$ cat src/rtl/xadc_pkg.sv
// Shared DRP constants and the scheduler state encoding for the XADC DRP scheduler.
package xadc_pkg;

  localparam int DRP_AW = 7;
  localparam int DRP_DW = 16;

  localparam logic [DRP_AW-1:0] ADDR_TEMP   = 7'h00;
  localparam logic [DRP_AW-1:0] ADDR_VCCINT = 7'h01;
  localparam logic [DRP_AW-1:0] ADDR_VCCAUX = 7'h02;
  localparam logic [DRP_AW-1:0] ADDR_VPVN   = 7'h03;
  localparam logic [DRP_AW-1:0] ADDR_CFG0   = 7'h40;

  typedef enum logic [2:0] {
    ST_IDLE,
    ST_SCAN_ISSUE,
    ST_SCAN_WAIT,
    ST_HOST_ISSUE,
    ST_HOST_WAIT
  } drp_state_t;

endpackage

$ cat src/rtl/xadc_drp_scheduler_watchdog.sv
// Loadable down-counter that flags a DRP transaction whose drdy never arrives.
module drp_watchdog #(
  parameter int unsigned TIMEOUT = 64
) (
  input  logic clk,
  input  logic rst,
  input  logic start,
  input  logic cancel,
  output logic expired
);

  // Loaded on the den cycle so that expiry lands exactly TIMEOUT cycles later.
  localparam logic [7:0] LOAD = 8'(TIMEOUT - 1);

  logic [7:0] cnt;
  logic       active;

  always_ff @(posedge clk) begin
    if (!rst) begin
      cnt    <= '0;
      active <= 1'b0;
    end else if (start) begin
      cnt    <= LOAD;
      active <= 1'b1;
    end else if (cancel || (active && cnt == '0)) begin
      active <= 1'b0;
    end else if (active) begin
      cnt <= cnt - 8'd1;
    end
  end

  assign expired = active && (cnt == '0);

endmodule

$ cat src/rtl/xadc_drp_scheduler.sv
// Shares the XADC DRP between an eos-triggered channel scan and single host transactions.
module xadc_drp_scheduler
  import xadc_pkg::*;
#(
  parameter int unsigned               NUM_CH  = 2,
  parameter logic [NUM_CH*DRP_AW-1:0]  CH_ADDR = {ADDR_VPVN, ADDR_TEMP},
  parameter int unsigned               TIMEOUT = 64
) (
  input  logic              clk,
  input  logic              rst,
  input  logic              eos,
  output logic [DRP_AW-1:0] drp_daddr,
  output logic              drp_den,
  output logic              drp_dwe,
  output logic [DRP_DW-1:0] drp_di,
  input  logic [DRP_DW-1:0] drp_do,
  input  logic              drp_drdy,
  input  logic              host_req,
  input  logic              host_we,
  input  logic [DRP_AW-1:0] host_addr,
  input  logic [DRP_DW-1:0] host_wdata,
  output logic              host_ack,
  output logic [DRP_DW-1:0] host_rdata,
  output logic              host_err,
  output logic              smp_valid,
  output logic [3:0]        smp_idx,
  output logic [11:0]       smp_data,
  output logic              scan_done,
  output logic              overrun,
  output logic              timeout_err,
  output drp_state_t        dbg_state
);

  // Handshake: host_req is a level held until the one-cycle host_ack; the host
  // drops it the cycle after ack, and the arbiter ignores it during the ack cycle.

  drp_state_t        state, state_n;
  logic [3:0]        slot;
  logic              scan_pend, ovr_seen, last_host, host_q, txn_we;
  logic              scan_want, host_want, start0, slot_last, wd_expired;
  logic              grant_scan, grant_host, scan_ok, scan_to, host_ok, host_to;
  logic [DRP_AW-1:0] slot_addr;

  assign dbg_state = state;
  assign scan_want = scan_pend || (slot != 4'd0);
  assign host_want = host_q && !host_ack;
  assign start0    = (state == ST_SCAN_ISSUE) && (slot == 4'd0);
  assign slot_last = (slot == 4'(NUM_CH - 1));

  always_comb begin
    slot_addr = '0;
    for (int i = 0; i < int'(NUM_CH); i++) begin
      if (slot == 4'(i)) slot_addr = CH_ADDR[i*DRP_AW +: DRP_AW];
    end
  end

  drp_watchdog #(.TIMEOUT(TIMEOUT)) u_watchdog (
    .clk     (clk),
    .rst     (rst),
    .start   ((state == ST_SCAN_ISSUE) || (state == ST_HOST_ISSUE)),
    .cancel  (scan_ok || host_ok),
    .expired (wd_expired)
  );

  always_ff @(posedge clk) begin
    if (!rst) state <= ST_IDLE;
    else      state <= state_n;
  end

  // When both sides want the port, whoever was not granted last goes next.
  always_comb begin
    state_n    = state;
    grant_scan = 1'b0;
    grant_host = 1'b0;
    scan_ok    = 1'b0;
    scan_to    = 1'b0;
    host_ok    = 1'b0;
    host_to    = 1'b0;
    case (state)
      ST_IDLE: begin
        if (scan_want && (!host_want || last_host)) begin
          grant_scan = 1'b1;
          state_n    = ST_SCAN_ISSUE;
        end else if (host_want) begin
          grant_host = 1'b1;
          state_n    = ST_HOST_ISSUE;
        end
      end
      ST_SCAN_ISSUE: state_n = ST_SCAN_WAIT;
      ST_SCAN_WAIT: begin
        if (drp_drdy) begin
          scan_ok = 1'b1;
          state_n = ST_IDLE;
        end else if (wd_expired) begin
          scan_to = 1'b1;
          state_n = ST_IDLE;
        end
      end
      ST_HOST_ISSUE: state_n = ST_HOST_WAIT;
      ST_HOST_WAIT: begin
        if (drp_drdy) begin
          host_ok = 1'b1;
          state_n = ST_IDLE;
        end else if (wd_expired) begin
          host_to = 1'b1;
          state_n = ST_IDLE;
        end
      end
      default: state_n = ST_IDLE;
    endcase
  end

  always_ff @(posedge clk) begin
    if (!rst) begin
      slot        <= '0;
      scan_pend   <= 1'b0;
      ovr_seen    <= 1'b0;
      last_host   <= 1'b1;
      host_q      <= 1'b0;
      txn_we      <= 1'b0;
      drp_daddr   <= '0;
      drp_den     <= 1'b0;
      drp_dwe     <= 1'b0;
      drp_di      <= '0;
      host_ack    <= 1'b0;
      host_rdata  <= '0;
      host_err    <= 1'b0;
      smp_valid   <= 1'b0;
      smp_idx     <= '0;
      smp_data    <= '0;
      scan_done   <= 1'b0;
      overrun     <= 1'b0;
      timeout_err <= 1'b0;
    end else begin
      // Registering host_req gives it the same one-cycle latency as eos.
      host_q <= host_req && !host_ack;

      // eos up to and including the slot-0 issue cycle folds into the pending scan.
      if (start0) begin
        scan_pend <= 1'b0;
        ovr_seen  <= 1'b0;
      end else if (eos) begin
        scan_pend <= 1'b1;
        if (scan_pend) ovr_seen <= 1'b1;
      end
      overrun <= eos && scan_pend && !ovr_seen;

      drp_den <= grant_scan || grant_host;
      drp_dwe <= grant_host && host_we;
      if (grant_scan) begin
        drp_daddr <= slot_addr;
      end else if (grant_host) begin
        drp_daddr <= host_addr;
        drp_di    <= host_wdata;
        txn_we    <= host_we;
      end
      if (grant_scan || grant_host) last_host <= grant_host;

      if (scan_ok || scan_to) slot <= slot_last ? 4'd0 : slot + 4'd1;
      smp_valid <= scan_ok;
      if (scan_ok) begin
        smp_idx  <= slot;
        smp_data <= drp_do[15:4];
      end
      scan_done   <= (scan_ok || scan_to) && slot_last;
      timeout_err <= scan_to;

      host_ack   <= host_ok || host_to;
      host_err   <= host_to;
      host_rdata <= (host_ok && !txn_we) ? drp_do : '0;
    end
  end

endmodule

$ cat config.mk
export PLATFORM = ihp-sg13g2
export DESIGN_NAME = xadc_drp_scheduler
export DESIGN_NICKNAME = d
export VERILOG_FILES = /design/src/rtl/xadc_pkg.sv /design/src/rtl/xadc_drp_scheduler_watchdog.sv /design/src/rtl/xadc_drp_scheduler.sv
export SDC_FILE = /design/constraint.sdc
export NUM_CORES = 1
export LEC_CHECK = 0
export BUFFER_PORTS_ARGS = -buffer_cell sg13g2_buf_1
export CORE_UTILIZATION = 24
export DETAILED_ROUTE_END_ITERATION = 12
export PLACE_DENSITY = 0.55
export SYNTH_ARGS = -nofsm -noshare
export SYNTH_HDL_FRONTEND = slang
export SYNTH_HIERARCHICAL = 1
export SYNTH_SLANG_ARGS = --single-unit
$ cat constraint.sdc
create_clock -name clk -period 1.2 [get_ports clk]
set_input_delay 0 -clock clk [delete_from_list [all_inputs] [get_ports clk]]
set_output_delay 0 -clock clk [all_outputs]
set_load 0.01 [all_outputs]
$ cat ihp-sg13g2_excerpts/config.mk
# Excerpt of ihp-sg13g2/config.mk
# A value set with ?= is a default, which the design's own settings replace.
export DONT_USE_CELLS += \
sg13g2_lgcp_1 \
sg13g2_sighold \
sg13g2_slgcp_1 \
sg13g2_dfrbp_2
export IO_PLACER_V ?= Metal2
export IO_PLACER_H ?= Metal3
export MIN_ROUTING_LAYER    ?= Metal2
export MAX_ROUTING_LAYER    ?= Metal5
$ cat ihp-sg13g2_excerpts/tech.lef
# Excerpt of ihp-sg13g2/lef/sg13g2_tech.lef
LAYER Metal2
  TYPE ROUTING ;
  DIRECTION VERTICAL ;
  PITCH 0.48 ;
  WIDTH 0.20 ;
END Metal2
LAYER Metal3
  TYPE ROUTING ;
  DIRECTION HORIZONTAL ;
  PITCH 0.42 ;
  WIDTH 0.20 ;
END Metal3
LAYER Metal4
  TYPE ROUTING ;
  DIRECTION VERTICAL ;
  PITCH 0.48 ;
  WIDTH 0.20 ;
END Metal4
LAYER Metal5
  TYPE ROUTING ;
  DIRECTION HORIZONTAL ;
  PITCH 0.42 ;
  WIDTH 0.20 ;
END Metal5
# Excerpt of ihp-sg13g2/lef/sg13g2_stdcell.lef
SITE CoreSite
  CLASS CORE ;
  SIZE 0.48 BY 3.78 ;
END CoreSite
$ cat ihp-sg13g2_excerpts/setRC.tcl
# Excerpt of ihp-sg13g2/setRC.tcl
# kohm/um and pF/um, for estimates until the routed wires are extracted.
set_layer_rc -layer Metal2 -resistance 2.53519E-03 -capacitance 1.69121E-04
set_layer_rc -layer Metal3 -resistance 1.54329E-03 -capacitance 1.82832E-04
set_layer_rc -layer Metal4 -resistance 6.31424E-04 -capacitance 1.66454E-04
set_layer_rc -layer Metal5 -resistance 6.84051E-04 -capacitance 8.57431E-05
set_wire_rc -signal -resistance 2.07259E-03 -capacitance 1.73072E-04
set_wire_rc -clock -resistance 2.48603E-03 -capacitance 1.44812E-04
$ cat ihp-sg13g2_excerpts/cells.lib
/* Excerpt of the cell library that the flow read, with its values unchanged. Cells: for some kinds
   of gate, the type with the most total area after synthesis of the first run. Some cells of the
   worst setup path after layout of the first run are included. Delay tables are given for some arcs
   of that path. Where several tables fit an arc's edges, the slowest sets its delay; tables that
   set no delay on this path are left out. The other tables are samples, cut to their first index
   points. Everything else is left out. */
/* ihp-sg13g2/lib/sg13g2_stdcell_typ_1p20V_25C.lib */
library (sg13g2_stdcell_typ_1p20V_25C) {
  delay_model : table_lookup;
  capacitive_load_unit (1,pf);
  leakage_power_unit : "1pW";
  time_unit : "1ns";
  voltage_unit : "1V";
  nom_temperature : 25;
  nom_voltage : 1.2;
  operating_conditions (sg13g2_stdcell_typ_1p20V_25C) {
    process : 1;
    temperature : 25;
    voltage : 1.2;
  }
  power_lut_template (POWER_7x7ds1) {
    variable_1 : input_transition_time;
    variable_2 : total_output_net_capacitance;
  }
  lu_table_template (TIMING_DELAY_7x7ds1) {
    variable_1 : input_net_transition;
    variable_2 : total_output_net_capacitance;
  }
  power_lut_template (passive_POWER_7x1ds1) {
    variable_1 : input_transition_time;
  }
  cell (sg13g2_a21oi_1) {
    area : 9.072;
    cell_leakage_power : 114.477;
    pin (Y) {
      direction : "output";
      function : "!((A1*A2)+B1)";
    }
    pin (A1) {
      direction : "input";
      capacitance : 0.00301392;
    }
    pin (A2) {
      direction : "input";
      capacitance : 0.00304949;
    }
    pin (B1) {
      direction : "input";
      capacitance : 0.00287829;
    }
  }
  cell (sg13g2_and2_1) {
    area : 9.072;
    cell_leakage_power : 137.61;
    pin (X) {
      direction : "output";
      function : "(A*B)";
      internal_power () {
        related_pin : "B";
        rise_power (POWER_7x7ds1) {
          index_1 ("0.0186, 0.0966");
          index_2 ("0.001, 0.0234, 0.039");
          values ( \
            "0.00794628, 0.00835555, 0.00835794", \
            "0.00769558, 0.00806195, 0.00815991" \
          );
        }
      }
    }
    pin (A) {
      direction : "input";
      capacitance : 0.00254256;
    }
    pin (B) {
      direction : "input";
      capacitance : 0.00253612;
    }
  }
  cell (sg13g2_dfrbpq_1) {
    area : 48.9888;
    cell_leakage_power : 510.516;
    pin (Q) {
      direction : "output";
      function : "IQ";
    }
    pin (CLK) {
      direction : "input";
      capacitance : 0.00276968;
      internal_power () {
        rise_power (passive_POWER_7x1ds1) {
          index_1 ("0.0186, 0.0966, 0.174");
          values ( \
            "0.0110468, 0.0106605, 0.0106869" \
          );
        }
      }
    }
    pin (D) {
      direction : "input";
      capacitance : 0.00141962;
    }
    pin (RESET_B) {
      direction : "input";
      capacitance : 0.00508666;
    }
    ff (IQ,IQN) {
      clear : "RESET_B'";
      clocked_on : "CLK";
      next_state : "D";
    }
  }
  cell (sg13g2_dfrbpq_2) {
    area : 50.8032;
    pin (Q) {
      direction : "output";
      function : "IQ";
      timing () {
        related_pin : "CLK";
        timing_sense : non_unate;
        timing_type : rising_edge;
        cell_fall (TIMING_DELAY_7x7ds1) {
          index_1 ("0.0186, 0.0966, 0.174, 0.3294, 0.6408, 1.263, 2.5074");
          index_2 ("0.001, 0.0468, 0.078, 0.1296, 0.216, 0.36, 0.6");
          values ( \
            "0.166796, 0.229169, 0.264228, 0.321604, 0.417295, 0.576601, 0.841756", \
            "0.204373, 0.266674, 0.301771, 0.359087, 0.454836, 0.614001, 0.879566", \
            "0.229688, 0.291984, 0.327085, 0.384473, 0.480137, 0.639458, 0.904642", \
            "0.266348, 0.328652, 0.363775, 0.42114, 0.516847, 0.676008, 0.941281", \
            "0.317347, 0.379652, 0.414753, 0.472102, 0.567793, 0.727, 0.992259", \
            "0.386113, 0.448498, 0.483598, 0.540978, 0.636648, 0.795895, 1.06114", \
            "0.47277, 0.535037, 0.570129, 0.627507, 0.723248, 0.882508, 1.14765" \
          );
        }
      }
    }
    pin (CLK) {
      direction : "input";
      capacitance : 0.00277906;
    }
    pin (D) {
      direction : "input";
      capacitance : 0.00142328;
    }
    pin (RESET_B) {
      direction : "input";
      capacitance : 0.00513072;
    }
    ff (IQ,IQN) {
      clear : "RESET_B'";
      clocked_on : "CLK";
      next_state : "D";
    }
  }
  cell (sg13g2_mux2_1) {
    area : 18.144;
    cell_leakage_power : 246.339;
    pin (X) {
      direction : "output";
      function : "(!S*A0)+(S*A1)";
      timing () {
        related_pin : "S";
        timing_sense : negative_unate;
        timing_type : combinational;
        when : "(A0 * !A1)";
        cell_fall (TIMING_DELAY_7x7ds1) {
          index_1 ("0.0186, 0.0966, 0.174, 0.3294, 0.6408, 1.263, 2.5074");
          index_2 ("0.001, 0.0234, 0.039, 0.0648, 0.108, 0.18, 0.3");
          values ( \
            "0.138607, 0.204684, 0.240811, 0.299048, 0.395457, 0.555442, 0.821987", \
            "0.171992, 0.237997, 0.274246, 0.332492, 0.428918, 0.58914, 0.855724", \
            "0.193266, 0.259153, 0.295551, 0.353757, 0.450214, 0.610351, 0.876965", \
            "0.223782, 0.289763, 0.326061, 0.384371, 0.480781, 0.640974, 0.90745", \
            "0.268417, 0.334422, 0.370815, 0.429111, 0.525507, 0.685743, 0.952196", \
            "0.330238, 0.396961, 0.433315, 0.491585, 0.588106, 0.748273, 1.01484", \
            "0.412935, 0.481315, 0.517845, 0.576458, 0.672935, 0.833431, 1.0999" \
          );
        }
      }
    }
    pin (A0) {
      direction : "input";
      capacitance : 0.00278055;
    }
    pin (A1) {
      direction : "input";
      capacitance : 0.00288461;
    }
    pin (S) {
      direction : "input";
      capacitance : 0.00505031;
    }
  }
  cell (sg13g2_nand2b_1) {
    area : 9.072;
    cell_leakage_power : 128.618;
    pin (Y) {
      direction : "output";
      function : "!(!A_N*B)";
    }
    pin (A_N) {
      direction : "input";
      capacitance : 0.00224218;
    }
    pin (B) {
      direction : "input";
      capacitance : 0.00302537;
    }
  }
}
## The excerpt's cells in the synthesized netlist of the first run

Instances and area:

| cell | number | area (µm²) |
|---|---|---|
| dfrbpq_1 | 84 | 4115.1 |
| and2_1 | 51 | 462.7 |
| a21oi_1 | 27 | 244.9 |
| mux2_1 | 13 | 235.9 |
| nand2b_1 | 22 | 199.6 |
| other types (27) | 167 | 1571.3 |
| total | 364 | 6829.4 |

## Worst setup path after layout of the first run, arc by arc

With extracted wires. A load is pins plus wire; the timer also models wire resistance, so a delay can differ from the table's value at that load.

| start of the path | value |
|---|---|
| path kind | register to register |
| launch clock arrival | 0.2941 ns |

Arc by arc:

| cell | timing arc | transitions | input wire delay (ns) | input transition (ns) | load capacitance (pF) | arc delay (ns) |
|---|---|---|---|---|---|---|
| dfrbpq_2 | CLK->Q | rise->fall | 0.0000 | 0.0280 | 0.0120 | 0.1862 |
| nor4_2 | A->Y | fall->rise | 0.0002 | 0.0318 | 0.0078 | 0.1561 |
| and4_1 | A->X | rise->rise | 0.0001 | 0.1255 | 0.0063 | 0.1729 |
| nor2b_2 | B_N->Y | rise->rise | 0.0000 | 0.0512 | 0.0104 | 0.1221 |
| o21ai_1 | A2->Y | rise->fall | 0.0002 | 0.0666 | 0.0103 | 0.0957 |
| buf_1 | A->X | fall->fall | 0.0001 | 0.0826 | 0.0074 | 0.0955 |
| nor3_2 | C->Y | fall->rise | 0.0001 | 0.0334 | 0.0092 | 0.0880 |
| mux2_1 | S->X | rise->fall | 0.0001 | 0.0956 | 0.0036 | 0.1792 |
| nor2_1 | B->Y | fall->rise | 0.0000 | 0.0370 | 0.0020 | 0.0468 |

| end of the path | value |
|---|---|
| arrival time | 1.4373 ns |
| required time | 1.3739 ns |
| slack | -0.0634 ns |

==> results of run 1 <==
[metrics by stage]
step	hold slack, ps	total power [W]
2_1_floorplan	86.5	0.00451
3_3_place_gp	151	0.00474
3_5_place_dp	150	0.00476
4_1_cts	40.7	0.00788
5_1_grt	57.4	0.00809
6_report	27.6	0.00781
[power breakdown]
| part | switching [W] | internal (W) |
|---|---|---|
| combinational | 0.000390 | 0.000407 |
| sequential | 0.0000637 | 0.00400 |
| clock | 0.000924 | 0.00202 |
| total | 0.00138 | 0.00643 |
[area by class of cell]
class | instances | area [µm²] | area share
tie | 84 | 610 | 0.0599
sequential | 84 | 4120 | 0.405
clock buffer | 17 | 749 | 0.0736
multi-input combinational | 237 | 2420 | 0.238
timing repair buffer | 216 | 2080 | 0.205
clock inverter | 12 | 65.3 | 0.00642
inverter | 23 | 125 | 0.0123
[cell families (layout without fill, tap and decap cells)]
kind of cell	after synthesis	in the layout	synth area share
flops	84	84	0.603
mux	20	20	0.0550
other cells	2	84	0.00213
buf+inv	41	268	0.0468
simple gates	167	167	0.222
xor+xnor	3	3	0.00638
compound gates	47	47	0.0648
[timing repair]
item	in CTS	in global routing
setup buffers	5	3
setup endpoints to repair	15	63
gates resized for setup	4	15
pin swaps	6	7
endpoints found under the hold margin	60	0
hold buffers	44	0
cloned	0	0
[cells in the final DEF, fill, tap and decap left out, types with 4 or more instances in the layout]
| cell type | netlist | final |
|---|---|---|
| sg13g2_nor2_1 | 18 | 15 |
| sg13g2_nand3_1 | 15 | 15 |
| sg13g2_mux2_1 | 13 | 13 |
| sg13g2_nand2_1 | 23 | 22 |
| sg13g2_nor4_1 | 6 | 5 |
| sg13g2_dfrbpq_2 | 0 | 4 |
| sg13g2_tiehi | 2 | 84 |
| sg13g2_nor3_1 | 14 | 12 |
| sg13g2_buf_2 | 1 | 12 |
| sg13g2_a21oi_1 | 27 | 27 |
| sg13g2_nand2b_1 | 22 | 22 |
| sg13g2_and3_1 | 5 | 4 |
| sg13g2_buf_8 | 1 | 4 |
| sg13g2_and2_1 | 51 | 51 |
| sg13g2_buf_16 | 1 | 17 |
| sg13g2_inv_1 | 23 | 35 |
| sg13g2_dfrbpq_1 | 84 | 80 |
| sg13g2_o21ai_1 | 17 | 17 |
| sg13g2_dlygate4sd3_1 | 0 | 44 |
| sg13g2_mux2_2 | 7 | 7 |
| sg13g2_buf_1 | 14 | 155 |
[worst paths after layout]
check	to	slack, ps
setup / recovery	slot[1]	-60
hold / removal	slot[0]	30
setup reg to reg	slot[1]	-60
hold reg to reg	overrun	260
[sequential cells by signal, indices dropped and copies added, names as in the netlist, 3 cells and up]
register / count
slot: 4
drp_di: 16
smp_data: 12
host_rdata: 16
drp_daddr: 7
dbg_state: 3
smp_idx: 4
u_watchdog/cnt: 8
[worst reg2reg max path: cells and delay by family, from the launching register on]
| family | cells | stage delay, ps |
|---|---|---|
| mux | 1 | 180 |
| buf+inv | 1 | 100 |
| simple gates | 5 | 590 |
| flops | 1 | 190 |
| compound gates | 1 | 100 |
[per-layer routing]
metal   vias to the layer above  part of all wire  global-route usage
Metal5                        -                 0                   0
Metal4                        0            0.0064                   0
Metal3                       25              0.46              0.0824
Metal2                     1367              0.53               0.123
Metal1                     1794                 -                   -
==> reports/metrics.cfg, run 1 <==
[status]
outcome = finished, violations left
failed_checks = fanout limit, setup timing

[yosys]
sequential_to_total_area_share_from_yosys_stat = 0.603
synth.cells.most_frequent = sg13g2_dfrbpq_1, sg13g2_and2_1, sg13g2_a21oi_1
post_synth_num_cell_types = 32
yosys_warnings = 4
mappedNetlistArea_um2 = 6830
post-synth-top-count-cell = sg13g2_dfrbpq_1
top_area_cell_type_share_of_the_netlist_area = 0.603
yosys_register_bits = 84
postSynth.topFlopCell = sg13g2_dfrbpq_1
netlist.top_cell.by_area = sg13g2_dfrbpq_1
avgSynthCellArea_um2 = 18.8
post_synth_main_area_contributors = sg13g2_dfrbpq_1, sg13g2_and2_1, sg13g2_a21oi_1
synth_cells = 364

[clock_network]
worstSkewPairLatency_ps = 300
clockBufferDepth = 2
cts_tree = built
clock-sinks = 84
cts_buffers = 17
clock_tree.htree_level_count = 4
clkSlewWorstSetupHoldPaths_ps = 30
clock_root_buffer = sg13g2_buf_8

[worst_setup_path]
worstSetupEndpointType = flip-flop
timing.setup.critical_path_class = reg -> reg
slowest_delay_ps = 190
timing.critical_path.slowest_stage_cell = sg13g2_dfrbpq_2
worstPathMaxFanout = 2
crit_chain = nor4_2, and4_1, nor2b_2, o21ai_1, buf_1, nor3_2, mux2_1, nor2_1
critical_path.reg2reg.startpoint = u_watchdog/cnt[4]
crit_required_ps = 1370
critical_path.n_buffers_inverters = 1
worst_path_top_cell_family_by_delay = simple AND/OR/NAND/NOR gates
timing.critical_path.arrival_ps = 1440
crit_path_start_kind = flip-flop
worst-path-stages = 8
cp-startpoint = u_watchdog/cnt[4]
r2r_cells = 8

[global_routing]
globalRoute.totalOverflow = 0
grt_first_pass_wirelength_um = 23400
number_of_global_route_vias_before_repair = 3424
grtUsageTotal = 0.0502
grt_antenna_before_repair = 0
pin_count_of_the_biggest_net_entering_global_routing = 17

[floorplanning]
initial_core_util = 0.244
core_area_um2 = 27900
floorplan.die.height_um = 204
floorplan.die_area_um2 = 41500
number_of_standard_cell_rows_in_the_floorplan = 44
tapcell.inserted = 0
ios = 111
die_width_um = 204

[run]
cap_viol_max_count = 0

[sta]
final-max-slew-violation-count = 0
max_fanout_violation_count = 1
final.setup.worst_slack_ps = -63.4
fmax_mhz = 791
hold_viol = 0
finalSetupTns_ps = -127
part_of_the_cycle_the_worst_path_needs = 1.05
finClkSkew_ps = 4.11
timing.max_slew.rel_slack = 0.902
rsz0062_at_grt = true
timing_worst_slew_pin_value_ps = 246
timing.final.crit_period_ps = 1260
final_setup_vio_count = 4

[detailed_routing]
wl_metal3_um = 6930
route.detailed.vias_per_inst = 4.73
routed_wl_um = 15100
routed_wire_length_per_instance_um = 22.4
ant_nets = 0
detail_route.iter0.violations = 171
drtPass1Iterations = 4
route.layer.metal2.wl_um = 8050
dr_total_vias = 3186
drc = 0
dr_wl_metal4_um = 97

[layout]
antenna_cells_inserted = 0
final_cell_count_no_fill = 673
finish.utilization = 0.364
synthToLayoutAreaGrowth_pct = 49.0
design_area_um2 = 10200
n_fill_cell = 1785
nNetsFinal = 708
drive_gt1_frac = 0.0892

[placed_design]
detailedPlacementHpwl_um = 11500
place.gp.congestion = 0.543
place_inst = 592
portBuffers = 110
postPlaceCellArea_um2 = 8510
place_worst_setup_slack_ps = -60.7

[worst_hold_path]
timing.hold.worst.start = drp_drdy
min_delay_path_depth = 5
worstHoldPathType = in -> reg

[pwr]
power.ir.vdd_worst_v = 0.0165
power_per_cell_area_nw_per_um2 = 768
power.leakage_nw = 1170

(Power assumes the default switching activity.)
==> run 2, diff against run 1 <==
- PLACE_DENSITY: 0.55 -> 0.54
- clock period: 1.2 -> 1.5 ns (I/O delays scaled with it)
==> run 2 against run 1 <==
The run ends with fanout limit unresolved. Non-clock buffer count down 23. Critical path depth down 1. Largest cell class unchanged. Combinational power down 30%. Fmax down 9.2%. Utilization down 1.1 points. Critical path type unchanged. Worst hold slack better by 1.9 ps. Sequential share of layout area up 1.2 points. Routed wire length down 6.7%.
==> reports/metrics.cfg, run 2 (synthesized netlist as in run 1, its figures left out) <==
[clock_network]
cts_buffers = 17  ; unchanged
clock_tree.htree_level_count = 4  ; unchanged
clock_root_buffer = sg13g2_buf_8  ; unchanged
clock-sinks = 84  ; unchanged
worstSkewPairLatency_ps = 300  ; about the same
cts_tree = built  ; unchanged
clkSlewWorstSetupHoldPaths_ps = 30  ; about the same
clockBufferDepth = 2  ; unchanged
post_cts.repair.setup_buffers = 0  ; was 5

[global_routing]
globalRoute.totalOverflow = 0  ; unchanged
number_of_global_route_vias_before_repair = 3292  ; was 3424
grt_antenna_before_repair = 0  ; unchanged
pin_count_of_the_biggest_net_entering_global_routing = 17  ; unchanged
grtUsageTotal = 0.0473  ; was 0.0502
grt_first_pass_wirelength_um = 21900  ; was 23400 µm

[sta]
timing_worst_slew_pin_value_ps = 286  ; was 246 ps
final_setup_vio_count = 0  ; was 4
part_of_the_cycle_the_worst_path_needs = 0.928  ; was 1.05
hold_viol = 0  ; unchanged
finClkSkew_ps = 3.27  ; was 4.11 ps
timing.max_slew.rel_slack = 0.886  ; was 0.902
timing.final.crit_period_ps = 1390  ; was 1260 ps
finalSetupTns_ps = 0  ; was -127 ps
max_fanout_violation_count = 1  ; unchanged
rsz0062_at_grt = false  ; was true
final-max-slew-violation-count = 0  ; unchanged
fmax_mhz = 718  ; was 791 MHz

[layout]
largest_regs = drp_di (16), host_rdata (16), smp_data (12)  ; unchanged
finish.utilization = 0.353  ; was 0.364
synthToLayoutAreaGrowth_pct = 44.3  ; was 49.0%
final_common_cell = sg13g2_buf_1  ; unchanged
final_cell_mix = sg13g2_buf_1, sg13g2_dfrbpq_1, sg13g2_tiehi  ; was sg13g2_buf_1, sg13g2_tiehi, sg13g2_dfrbpq_1
nNetsFinal = 685  ; was 708
antenna_cells_inserted = 0  ; unchanged
final_cell_count_no_fill = 650  ; was 673
drive_gt1_frac = 0.0538  ; was 0.0892

[worst_setup_path]
worstPathMaxFanout = 4  ; was 2
worstSetupEndpointType = flip-flop  ; unchanged
timing.critical_path.arrival_ps = 1570  ; was 1440 ps
timing.setup.critical_path_class = reg -> reg  ; unchanged
crit_required_ps = 1680  ; was 1370 ps
timing.critical_path.slowest_stage_cell = sg13g2_dfrbpq_1  ; was sg13g2_dfrbpq_2
worst_path_top_cell_family_by_delay = simple AND/OR/NAND/NOR gates  ; unchanged
slowest_delay_ps = 210  ; was 190 ps
critical_path.n_buffers_inverters = 0  ; was 1
crit_chain = nor4_2, and4_1, nor2b_2, o21ai_1, nor4_1, nand2_1, mux2_1  ; was nor4_2, and4_1, nor2b_2, o21ai_1, buf_1, nor3_2, mux2_1, nor2_1
crit_path_start_kind = flip-flop  ; unchanged
r2r_setup_slack_ps = 110  ; was -60 ps

[detailed_routing]
ant_nets = 0  ; unchanged
drtPass1Iterations = 4  ; unchanged
route.detailed.vias_per_inst = 4.70  ; was 4.73
drc = 0  ; unchanged
dr_wl_metal4_um = 144  ; was 97 µm
detail_route.iter0.violations = 95  ; was 171
routed_wire_length_per_instance_um = 21.6  ; was 22.4 µm
wl_metal3_um = 6070  ; was 6930 µm
route.layer.metal2.wl_um = 7860  ; was 8050 µm
dr_total_vias = 3052  ; was 3186
route.top_layer_used = Metal4  ; unchanged
routed_wl_um = 14100  ; was 15100 µm

[placed_design]
detailedPlacementHpwl_um = 11000  ; was 11500 µm
place_inst = 578  ; was 592
portBuffers = 110  ; unchanged
place.gp.congestion = 0.516  ; was 0.543

[status]
failed_checks = fanout limit  ; was fanout limit, setup timing
outcome = finished, violations left  ; unchanged

[floorplanning]
ios = 111  ; unchanged
floorplan.die.height_um = 204  ; unchanged
floorplan.die_area_um2 = 41500  ; unchanged
initial_core_util = 0.244  ; unchanged
number_of_standard_cell_rows_in_the_floorplan = 44  ; unchanged
core_area_um2 = 27900  ; unchanged
tapcell.inserted = 0  ; unchanged
die_width_um = 204  ; unchanged

[worst_hold_path]
worstHoldPathType = in -> reg  ; unchanged

[pwr]
total_power_w = 0.00617  ; was 0.00781 W
power_per_cell_area_nw_per_um2 = 626  ; was 768 nW/µm²
power.leakage_nw = 1190  ; was 1170 nW
power.ir.vdd_worst_v = 0.0205  ; was 0.0165 V

[run]
cap_viol_max_count = 0  ; unchanged

## run 2: cell types whose count changed in the layout (fill, tap and decap cells not counted), moves of 2 or more
cell	previous run	this run
sg13g2_nor2_1	15	18
sg13g2_buf_8	4	2
sg13g2_nor2_2	3	0
sg13g2_dfrbpq_1	80	84
sg13g2_nor3_1	12	14
sg13g2_buf_1	155	147
sg13g2_dfrbpq_2	4	0
sg13g2_buf_2	12	2
sg13g2_nor3_2	3	1
## run 2: final cells by class
type,count,area [µm²]
Clock buffer,17,749
Fill cell,1811,18100
Multi-Input combinational cell,237,2380
Clock inverter,12,65.3
Inverter,23,125
Timing Repair Buffer,193,1810
Tie cell,84,610
Sequential cell,84,4120
## run 2: where the power goes
group	switching [W]	internal [W]
Clock	0.000740	0.00162
Combinational	0.000285	0.000274
Sequential	0.0000557	0.00320
Total	0.00108	0.00509
## run 2: layer usage
layer | GRT usage | up-vias
Metal5 | 0 | -
Metal4 | 0 | 0
Metal3 | 0.0745 | 34
Metal2 | 0.120 | 1267
Metal1 | - | 1751
## run 2: worst paths after layout
kind,end,startpoint,depth (start not counted)
worst max-delay path,slot[3],u_watchdog/cnt[3],7
worst min-delay path,host_err,drp_drdy,4
worst max register to register,slot[3],u_watchdog/cnt[3],7
worst min register to register,overrun,ovr_seen,1
## run 2: what timing repair did
action / CTS / global route
setup endpoints to repair: 0 / 12
hold buffers: 43 / 0
hold endpoints to repair: 59 / 0
gates resized for setup: 0 / 1
## run 2: worst reg2reg max path: stages (launching register included)
cell and delay (ps):
sg13g2_dfrbpq_1 210, sg13g2_nor4_2 200, sg13g2_and4_1 210, sg13g2_nor2b_2 120
sg13g2_o21ai_1 80, sg13g2_nor4_1 200, sg13g2_nand2_1 110, sg13g2_mux2_1 140
## run 2: stage by stage
| step | instance area (µm²) | hold slack [ps] | setup slack (ps) |
|---|---|---|---|
| 2_1_floorplan | 7420 | 86.5 | 202 |
| 3_3_place_gp | 8330 | 147 | 110 |
| 3_5_place_dp | 8340 | 147 | 61.4 |
| 4_1_cts | 9860 | 10.8 | 54.3 |
| 5_1_grt | 9860 | 40.2 | 4.02 |
| 6_report | 9860 | 29.5 | 108 |
==> run 3, diff against run 2 <==
- SYNTH_HIERARCHICAL: 1 -> default
- clock period: 1.5 -> 1.7 ns (I/O delays scaled with it)
==> run 3 against run 2 <==
The run still ends with fanout limit unresolved. Die area is 3.9% lower. Non-clock buffer count is 12 lower. Combinational power is 19% lower. Critical endpoint is now drp_dwe. Largest power group unchanged.
==> reports/metrics.cfg, run 3 <==
[status]
outcome = finished, violations left  ; unchanged
failed_checks = fanout limit  ; unchanged

[floorplanning]
die_width_um = 200  ; was 204 µm
initial_core_util = 0.244  ; about the same
ios = 111  ; unchanged
floorplan.die_area_um2 = 39900  ; was 41500 µm²
core_area_um2 = 26700  ; was 27900 µm²
number_of_standard_cell_rows_in_the_floorplan = 43  ; was 44
floorplan.die.height_um = 200  ; was 204 µm
tapcell.inserted = 0  ; unchanged

[clock_network]
clkSlewWorstSetupHoldPaths_ps = 30  ; about the same
worstSkewPairLatency_ps = 300  ; about the same
clockBufferDepth = 2  ; unchanged
clock_root_buffer = sg13g2_buf_8  ; unchanged
post_cts.repair.setup_buffers = 0  ; unchanged
clock-sinks = 84  ; unchanged
ctsResizeCount = 0  ; unchanged
clock_tree.htree_level_count = 4  ; unchanged
cts_buffers = 17  ; unchanged
holdBufCountCts = 46  ; was 43
cts_tree = built  ; unchanged

[worst_setup_path]
crit_path_start_kind = flip-flop  ; unchanged
timing.setup.critical_path_class = reg -> reg  ; unchanged
worstPathMaxFanout = 8  ; was 4
crit_chain = buf_1, nor3_2, nand2_1, a21oi_2, buf_1, and3_1, dlygate4sd3_1  ; was nor4_2, and4_1, nor2b_2, o21ai_1, nor4_1, nand2_1, mux2_1
timing.rr.end = drp_dwe  ; was slot[3]
cp-startpoint = dbg_state[0]  ; was u_watchdog/cnt[3]
crit_path_end = drp_dwe  ; was slot[3]
crit_required_ps = 1880  ; was 1680 ps
timing.critical_path.arrival_ps = 1770  ; was 1570 ps
slowest_delay_ps = 360  ; was 210 ps
critical_path.reg2reg.startpoint = dbg_state[0]  ; was u_watchdog/cnt[3]
critical_path.n_buffers_inverters = 3  ; was 0
worstSetupEndpointType = flip-flop  ; unchanged
timing.critical_path.slowest_stage_cell = sg13g2_dlygate4sd3_1  ; was sg13g2_dfrbpq_1
r2r_cells = 7  ; unchanged
r2r_setup_slack_ps = 110  ; about the same
worst_path_top_cell_family_by_delay = buffers and inverters  ; was simple AND/OR/NAND/NOR gates
worst-path-stages = 7  ; unchanged
critical-path-top-cell-by-count = sg13g2_buf_1

[pwr]
share_comb_of_total_power = 0.084  ; was 0.091
total_power_w = 0.00540  ; was 0.00617 W
cell_internal_pwr_w = 0.00446  ; was 0.00509 W
power.leakage_nw = 1120  ; was 1190 nW
power.ir.vdd_worst_v = 0.00394  ; was 0.0205 V
power_per_cell_area_nw_per_um2 = 571  ; was 626 nW/µm²
switchingPower_w = 0.000936  ; was 0.00108 W
swShare = 0.173  ; was 0.175
clkPwrFrac = 0.383  ; was 0.382
power.share.sequential = 0.532  ; was 0.527

[layout]
finish.utilization = 0.354  ; was 0.353
multi_input_gate_area_um2 = 2090  ; was 2380 µm²
synthToLayoutAreaGrowth_pct = 45.2  ; was 44.3%
final_cell_mix = sg13g2_buf_1, sg13g2_dfrbpq_1, sg13g2_tiehi  ; unchanged
combined_flip_flop_and_latch_cell_area_um2 = 4120  ; unchanged
final_common_cell = sg13g2_buf_1  ; unchanged
antenna_cells_inserted = 0  ; unchanged
largest_regs = drp_di (16), host_rdata (16), smp_data (12)  ; unchanged
drive_gt1_frac = 0.0373  ; was 0.0538
n_fill_cell = 1740  ; was 1811
final_cell_count_no_fill = 617  ; was 650
nNetsFinal = 652  ; was 685

[global_routing]
grt_antenna_before_repair = 0  ; unchanged
globalRoute.totalOverflow = 0  ; unchanged
pin_count_of_the_biggest_net_entering_global_routing = 17  ; unchanged
number_of_global_route_vias_before_repair = 3285  ; was 3292
grt_first_pass_wirelength_um = 22100  ; was 21900 µm
grtUsageTotal = 0.0498  ; was 0.0473

[detailed_routing]
ant_nets = 0  ; unchanged
routed_wire_length_per_instance_um = 22.9  ; was 21.6 µm
drc = 0  ; unchanged
dr_total_vias = 2963  ; was 3052
detail_route.iter0.violations = 148  ; was 95
drtPass1Iterations = 4  ; unchanged
routed_wl_um = 14100  ; about the same
route.detailed.vias_per_inst = 4.80  ; was 4.70

[yosys]
yosys_warnings = 1  ; was 4
postSynth.topFlopCell = sg13g2_dfrbpq_1  ; unchanged
post_synth_main_area_contributors = sg13g2_dfrbpq_1, sg13g2_nand2_1, sg13g2_a21oi_1  ; was sg13g2_dfrbpq_1, sg13g2_and2_1, sg13g2_a21oi_1
avgSynthCellArea_um2 = 19.0  ; was 18.8 µm²
synth_cells = 342  ; was 364
yosys_register_bits = 84  ; unchanged
mappedNetlistArea_um2 = 6510  ; was 6830 µm²
sequential_to_total_area_share_from_yosys_stat = 0.632  ; was 0.603
synth.cells.most_frequent = sg13g2_dfrbpq_1, sg13g2_nand2_1, sg13g2_a21oi_1  ; was sg13g2_dfrbpq_1, sg13g2_and2_1, sg13g2_a21oi_1
post-synth-top-count-cell = sg13g2_dfrbpq_1  ; unchanged
netlist.top_cell.by_area = sg13g2_dfrbpq_1  ; unchanged
top_area_cell_type_share_of_the_netlist_area = 0.632  ; was 0.603
post_synth_num_cell_types = 33  ; was 32

[sta]
finClkSkew_ps = 5.48  ; was 3.27 ps
hold_viol = 0  ; unchanged
timing.final.crit_period_ps = 1590  ; was 1390 ps
finalSetupTns_ps = 0  ; unchanged
timing_worst_slew_pin_value_ps = 298  ; was 286 ps
part_of_the_cycle_the_worst_path_needs = 0.935  ; was 0.928
rsz0062_at_grt = false  ; unchanged
fmax_mhz = 629  ; was 718 MHz
final_setup_vio_count = 0  ; unchanged
timing.max_slew.rel_slack = 0.881  ; was 0.886
max_fanout_violation_count = 1  ; unchanged
final-max-slew-violation-count = 0  ; unchanged

[run]
cap_viol_max_count = 0  ; unchanged

[placed_design]
detailedPlacementHpwl_um = 10900  ; was 11000 µm
portBuffers = 110  ; unchanged
place.gp.congestion = 0.521  ; was 0.516
place_inst = 542  ; was 578

[worst_hold_path]
worstHoldPathType = in -> reg  ; unchanged
min_delay_path_depth = 3  ; was 4

run 3: cell types whose count changed after synthesis, sizes merged, moves of 16 or more:
cell	change
a21oi	+16
and2	-28
mux2	-16
nand2	+39
nand2b	-19
run 3: worst min path at each step:
stage                          start  slack [ps]              to
final                      drp_do[3]         220   host_rdata[3]
after global routing      drp_do[14]         190  host_rdata[14]
after CTS                  drp_do[3]         200   host_rdata[3]
after detailed placement    host_req         150          host_q
after global placement     drp_do[3]         150   host_rdata[3]
after floorplan             host_req          80          host_q
run 3: metal layers:
layer	global-route usage	wire length (µm)
Metal5	0	39
Metal4	0	79
Metal3	0.0836	6480
Metal2	0.119	7520
run 3: cell type report:
cell class | count | share of cell area
clock buffers | 17 | 0.0793
clock inverters | 12 | 0.00691
inverters | 16 | 0.00922
multi-input cells | 223 | 0.221
flip-flops and latches | 84 | 0.436
tie cells | 84 | 0.0645
repair buffers | 181 | 0.183
run 3: kinds of logic (layout without fill, tap and decap cells):
| logic type | Yosys count | after routing | synth area share |
|---|---|---|---|
| other | 1 | 84 | 0.00112 |
| and+or+nand+nor | 149 | 149 | 0.201 |
| muxes | 4 | 4 | 0.0112 |
| xor gates and xnor gates | 7 | 7 | 0.0156 |
| AOI/OAI and AO/OA | 63 | 63 | 0.0937 |
| buffers and inverters | 34 | 226 | 0.0452 |
| DFF | 84 | 84 | 0.632 |
run 3: worst min-delay path, cell delays in order:
cell and delay [ps]:
sg13g2_dlygate4sd3_1 360, sg13g2_buf_1 70, sg13g2_and2_1 60
run 3: power by group through the flow:
stage | registers [W] | clock network [W] | logic (W)
floorplan | 0.00290 | 0 | 0.000260
global placement | 0.00290 | 0 | 0.000382
detailed placement | 0.00290 | 0 | 0.000389
CTS | 0.00288 | 0.00213 | 0.000457
global route | 0.00288 | 0.00221 | 0.000514
finish | 0.00287 | 0.00207 | 0.000454
run 3: stage by stage:
step | hold slack (ps) | worst slack [ps] | area [µm²]
6_report | 225 | 111 | 9450
5_1_grt | 195 | 3.09 | 9450
4_1_cts | 203 | 90.8 | 9450
3_5_place_dp | 150 | 365 | 7880
3_3_place_gp | 149 | 437 | 7880
2_1_floorplan | 82.0 | 610 | 7110
